===== src/rtl/latch_chain_pkg.sv =====
// Shared types and widths for the latch-chain loader.
package latch_chain_pkg;

   localparam int CHAIN_WIDTH = 48;
   localparam int CHAIN_DEPTH = 8;
   localparam int IDX_W = (CHAIN_DEPTH > 1) ? $clog2(CHAIN_DEPTH) : 1;
   localparam int CNT_W = $clog2(CHAIN_DEPTH + 1);

   typedef enum logic [1:0] {
      IDLE,
      SHIFT,
      GAP,
      FLUSH
   } state_t;

endpackage


===== src/rtl/latch_chain_loader.sv =====
// Loads words into a latch shift chain with one-hot, deepest-first enables and flushes it.
// Define LATCH_GAP_EN to insert an idle cycle between consecutive stage strobes.
module latch_chain_loader
   import latch_chain_pkg::*;
#(
   parameter int WIDTH = CHAIN_WIDTH,
   parameter int DEPTH = CHAIN_DEPTH
) (
   input  logic                       clk,
   input  logic                       rst,
   input  logic                       in_valid,
   output logic                       in_ready,
   input  logic [WIDTH-1:0]           in_data,
   input  logic                       clr_req,
   output logic [WIDTH-1:0]           latch_data,
   output logic [DEPTH-1:0]           latch_en,
   output logic                       latch_rst_n,
   output logic                       busy,
   output logic                       frame_valid,
   output logic [$clog2(DEPTH+1)-1:0] word_cnt
);

   localparam int SI_W = (DEPTH > 1) ? $clog2(DEPTH) : 1;
   localparam int WC_W = $clog2(DEPTH + 1);
   localparam logic [SI_W-1:0] LAST_STAGE = SI_W'(DEPTH - 1);
   localparam logic [WC_W-1:0] FULL       = WC_W'(DEPTH);

   state_t            state, state_nxt;
   logic [SI_W-1:0]   idx, idx_nxt;
   logic [SI_W-1:0]   flush_cnt, flush_cnt_nxt;
   logic [WIDTH-1:0]  data_nxt;
   logic [DEPTH-1:0]  en_nxt;
   logic [WC_W-1:0]   cnt_nxt;
   logic              rst_n_nxt, frame_nxt;
   logic              clr_pend, clr_pend_nxt;

   // A pending clear blocks acceptance so the flush always wins the next IDLE cycle.
   assign in_ready = (state == IDLE) && !clr_pend;
   assign busy     = (state != IDLE);

   always_comb begin
      state_nxt     = state;
      idx_nxt       = idx;
      flush_cnt_nxt = flush_cnt;
      data_nxt      = latch_data;
      en_nxt        = '0;
      rst_n_nxt     = latch_rst_n;
      frame_nxt     = frame_valid;
      cnt_nxt       = word_cnt;
      clr_pend_nxt  = clr_pend || (clr_req && (state != IDLE));

      case (state)
         IDLE: begin
            if (clr_pend || clr_req) begin
               state_nxt     = FLUSH;
               clr_pend_nxt  = 1'b0;
               data_nxt      = '0;
               rst_n_nxt     = 1'b0;
               flush_cnt_nxt = '0;
            end else if (in_valid) begin
               data_nxt           = in_data;
               idx_nxt            = LAST_STAGE;
               en_nxt[LAST_STAGE] = 1'b1;
               state_nxt          = SHIFT;
            end
         end
         SHIFT: begin
            if (idx == '0) begin
               state_nxt = IDLE;
               if (word_cnt != FULL)
                  cnt_nxt = word_cnt + 1'b1;
               frame_nxt = (cnt_nxt == FULL);
            end else begin
               idx_nxt = idx - 1'b1;
`ifdef LATCH_GAP_EN
               state_nxt = GAP;
`else
               en_nxt[idx_nxt] = 1'b1;
`endif
            end
         end
`ifdef LATCH_GAP_EN
         GAP: begin
            en_nxt[idx] = 1'b1;
            state_nxt   = SHIFT;
         end
`endif
         FLUSH: begin
            if (flush_cnt == LAST_STAGE) begin
               rst_n_nxt = 1'b1;
               cnt_nxt   = '0;
               frame_nxt = 1'b0;
               state_nxt = IDLE;
            end else begin
               flush_cnt_nxt = flush_cnt + 1'b1;
            end
         end
         default: state_nxt = FLUSH;
      endcase
   end

   // Chain contents are unknown out of reset, so reset parks the block in FLUSH.
   always_ff @(posedge clk or posedge rst) begin
      if (rst) begin
         state       <= FLUSH;
         idx         <= '0;
         flush_cnt   <= '0;
         latch_data  <= '0;
         latch_en    <= '0;
         latch_rst_n <= 1'b0;
         frame_valid <= 1'b0;
         word_cnt    <= '0;
         clr_pend    <= 1'b0;
      end else begin
         state       <= state_nxt;
         idx         <= idx_nxt;
         flush_cnt   <= flush_cnt_nxt;
         latch_data  <= data_nxt;
         latch_en    <= en_nxt;
         latch_rst_n <= rst_n_nxt;
         frame_valid <= frame_nxt;
         word_cnt    <= cnt_nxt;
         clr_pend    <= clr_pend_nxt;
      end
   end

endmodule


===== config.mk =====
export PLATFORM = ihp-sg13g2
export DESIGN_NAME = latch_chain_loader
export DESIGN_NICKNAME = d
export VERILOG_FILES = /design/src/rtl/latch_chain_pkg.sv /design/src/rtl/latch_chain_loader.sv
export SDC_FILE = /design/constraint.sdc
export NUM_CORES = 1
export LEC_CHECK = 0
export ABC_AREA = 1
export BUFFER_PORTS_ARGS = -buffer_cell sg13g2_buf_1
export CORE_AREA = 20 20 131 134
export CTS_CLUSTER_DIAMETER = 50
export DETAILED_ROUTE_END_ITERATION = 6
export DIE_AREA = 0 0 151 154
export PLACE_DENSITY = 0.76
export SETUP_SLACK_MARGIN = 0.02
export SLEW_MARGIN = 20
export SYNTH_ARGS = -nofsm -noshare
export SYNTH_HDL_FRONTEND = slang
export SYNTH_SLANG_ARGS = --single-unit

===== constraint.sdc =====
create_clock -name clk -period 2.7 [get_ports clk]
set_input_delay 0.54 -clock clk [delete_from_list [all_inputs] [get_ports clk]]
set_output_delay 0.54 -clock clk [all_outputs]
set_load 0.01 [all_outputs]

==> results by group <==
Outcome
  • Status: finished, violations left
  • Failing checks: max-fanout violations

Synth
  • Syn Area/Cell: 17.1 um^2
  • Yosys reg bits: 71
  • Synth top area cells: dfrbpq_1 (65%), o21ai_1 (9.8%), nand2_1 (8.6%), inv_1 (6.6%), nor2_1 (1.7%)
  • Seq/Total Area, Yosys: 0.645
  • Post-synth top area share: 0.645
  • Synth warn: 1
  • Cell variety after synth: 18
  • Cell taking the most area after synthesis: dfrbpq_1
  • Syn nets: 368
  • Mapped Area: 5390 um^2
  • Post-synthesis cell count: 316

Clocking
  • Deepest clock path buffer count: 2
  • CTS tree: done
  • Post-cts resize count: 0
  • Clk root buf: buf_4
  • Clock latency on the worst-skew pair: 0.33 ns
  • CTS Buf Count: 17
  • Htree depth: 4
  • Post-CTS Setup Bufs: 0
  • # clock sinks: 71
  • Worst-path clk slew: 0.04 ns
  • CTS Hold Bufs: 0

Detailed routing
  • Via density: 5.22
  • Via count: 2465
  • Pre-antenna DRT Iters: 4
  • DR DRC count: 0
  • Final wirelength: 11400 um
  • Wl on Metal2: 6750 um
  • Final ANT Viol Nets: 0
  • DR top layer: Metal4
  • 1st-iter DRT viols: 166
  • Metal4 routed WL: 160 um
  • WL/cell: 24.1 um
  • Metal3 WL: 4450 um

Global route
  • GRT overflow: 0
  • Initial antenna violation count: 0
  • Largest net degree at the start of global routing: 17
  • First-pass GRT wire length: 17400 um
  • Vias in the first global route: 2535
  • All-Layer GR Usage: 0.0686

Floorplanning
  • Initial Utilization: 0.446
  • Ports: 116
  • Core area: 12100 um^2
  • Die width: 151 um
  • Cell Rows: 29
  • Die H: 154 um
  • Die Footprint: 23300 um^2
  • Tapcells: 0

Setup path
  • Worst Path Required: 2.16 ns
  • R2R Path Start: state[1]$_DFFE_PP1P_
  • CP startpoint kind: flip-flop
  • Reg2Reg Depth: 7
  • Arrival @ worst endpoint: 0.85 ns
  • Reg2reg end: latch_data[27]$_DFFE_PP0P_
  • CP max FO: 6
  • R2R setup slack: 1.41 ns
  • Critical setup path kind: flip-flop to primary output
  • Crit path capture type: primary output

Timing
  • Post-route minimum period: 1.39 ns
  • Unrepaired setup endpoints after global routing: false
  • Pins Over Slew Limit: 0
  • Final WS setup: 1.31 ns
  • Pins over their fanout limit: 1
  • Transition time of the tightest slew-check pin: 0.313 ns
  • Slew HR: 0.875
  • Clock skew: 0.00531 ns
  • Fin crit share: 0.515
  • Endpoints failing setup: 0
  • Final Hold Viols: 0
  • Max Freq: 719 MHz
  • Setup TNS: 0 ns

Power
  • Maximum vdd drop: 14600 uV
  • Power Density: 466 nW/um^2
  • Leakage power: 368 nW

Placed design
  • PortBufs: 115
  • Dpl hpwl: 9010 um
  • Global placer's final weighted congestion: 0.491
  • Placement Setup Slack: 1.09 ns

Finish
  • Layout cell share with drive strength beyond 1: 0.0530
  • Area Growth Syn to Fin: 24.9%
  • Layout Nets: 517
  • Fillers: 673
  • Final core occ: 0.557
  • Ant diodes: 0

Worst hold path
  • Worst min-delay path startpoint: latch_data[42]$_DFFE_PP0P_
  • Min-delay worst type: flip-flop to flip-flop
  • Hold depth: 2
  • Hold endpoint: latch_data[42]$_DFFE_PP0P_

Flow run
  • Max-cap violation count: 0
## cell families (layout without fill, tap and decap cells)
family | count (synthesis) | in the layout | share of synthesized area
AND/OR/NAND/NOR | 105 | 105 | 0.156
AO/OA/AOI/OAI | 61 | 61 | 0.103
XOR/XNOR | 3 | 3 | 0.00808
buffers and inverters | 76 | 232 | 0.0885
flip-flops | 71 | 71 | 0.645
## area by class of cell
cell class	count	area, um^2	area share
Inverter	65	354	0.0525
Clock inverter	9	49.0	0.00727
Timing Repair Buffer	141	1030	0.152
Multi-Input combinational cell	169	1440	0.213
Sequential cell	71	3480	0.516
Clock buffer	17	392	0.0582
## Yosys cell counts (all sizes together)
master and number:
a21oi 3, buf 11, dfrbpq 71, inv 65
nand2 67, nand2b 1, nand3 6, nand3b 2
nor2 17, nor2b 3, nor3 5, nor4 4
o21ai 58, xnor2 2, xor2 1
## critical path: stages (launching register included)
cell and delay, ns:
dfrbpq_1 0.22, nand2_2 0.13, nor2_1 0.07, buf_1 0.10
## cells in the final DEF (no fill, tap or decap), types with 4 or more instances in the layout
| cell | synthesis | layout |
|---|---|---|
| inv_1 | 65 | 74 |
| nand3_1 | 6 | 6 |
| nand2_1 | 64 | 64 |
| o21ai_1 | 58 | 58 |
| buf_8 | 0 | 16 |
| dfrbpq_1 | 71 | 71 |
| buf_1 | 5 | 140 |
| nor2_1 | 13 | 13 |
| nor2_2 | 4 | 4 |
| nor3_1 | 5 | 5 |
| nor4_1 | 4 | 4 |
## metal layers
metal,track usage,up-vias
Metal1,-,1346
Metal5,0,-
Metal4,0,0
Metal3,0.0943,30
Metal2,0.190,1089
## sequential cells by signal (all words and copies together) (netlist names)
| name | cells |
|---|---|
| latch_data | 48 |
| latch_en | 8 |
| word_cnt | 4 |
| flush_cnt | 3 |
| idx | 3 |
| state | 2 |
| clr_pend | 1 |
| frame_valid | 1 |
| latch_rst_n | 1 |
## stage by stage
step	hold slack, ns	std cells	total power [W]	instance area, um^2
2_1_floorplan	0.288	316	0.00219	5390
3_5_place_dp	0.281	446	0.00242	6290
4_1_cts	0.290	472	0.00317	6740
6_report	0.290	472	0.00314	6740
5_1_grt	0.300	472	0.00330	6740
3_3_place_gp	0.277	446	0.00239	6290
## where the power goes
group	total [W]	switching [W]	internal, W
clock	0.000746	0.000290	0.000456
sequential	0.00185	0.000100	0.00175
combinational	0.000542	0.000341	0.000202
## how the worst max path moves through the flow
stage / startpoint / slack, ns / end / cells past startpoint
floorplan: rst / 0.71 / clr_pend$_DFF_PP0_ / 1
global placement: in_valid / 1.16 / latch_data[40]$_DFFE_PP0P_ / 8
detailed placement: clr_req / 1.09 / latch_data[7]$_DFFE_PP0P_ / 8
CTS: state[1]$_DFFE_PP1P_ / 1.29 / in_ready / 3
global route: state[1]$_DFFE_PP1P_ / 1.24 / in_ready / 3
finish: state[1]$_DFFE_PP1P_ / 1.31 / in_ready / 3
Power figures use the tool's default switching activity.
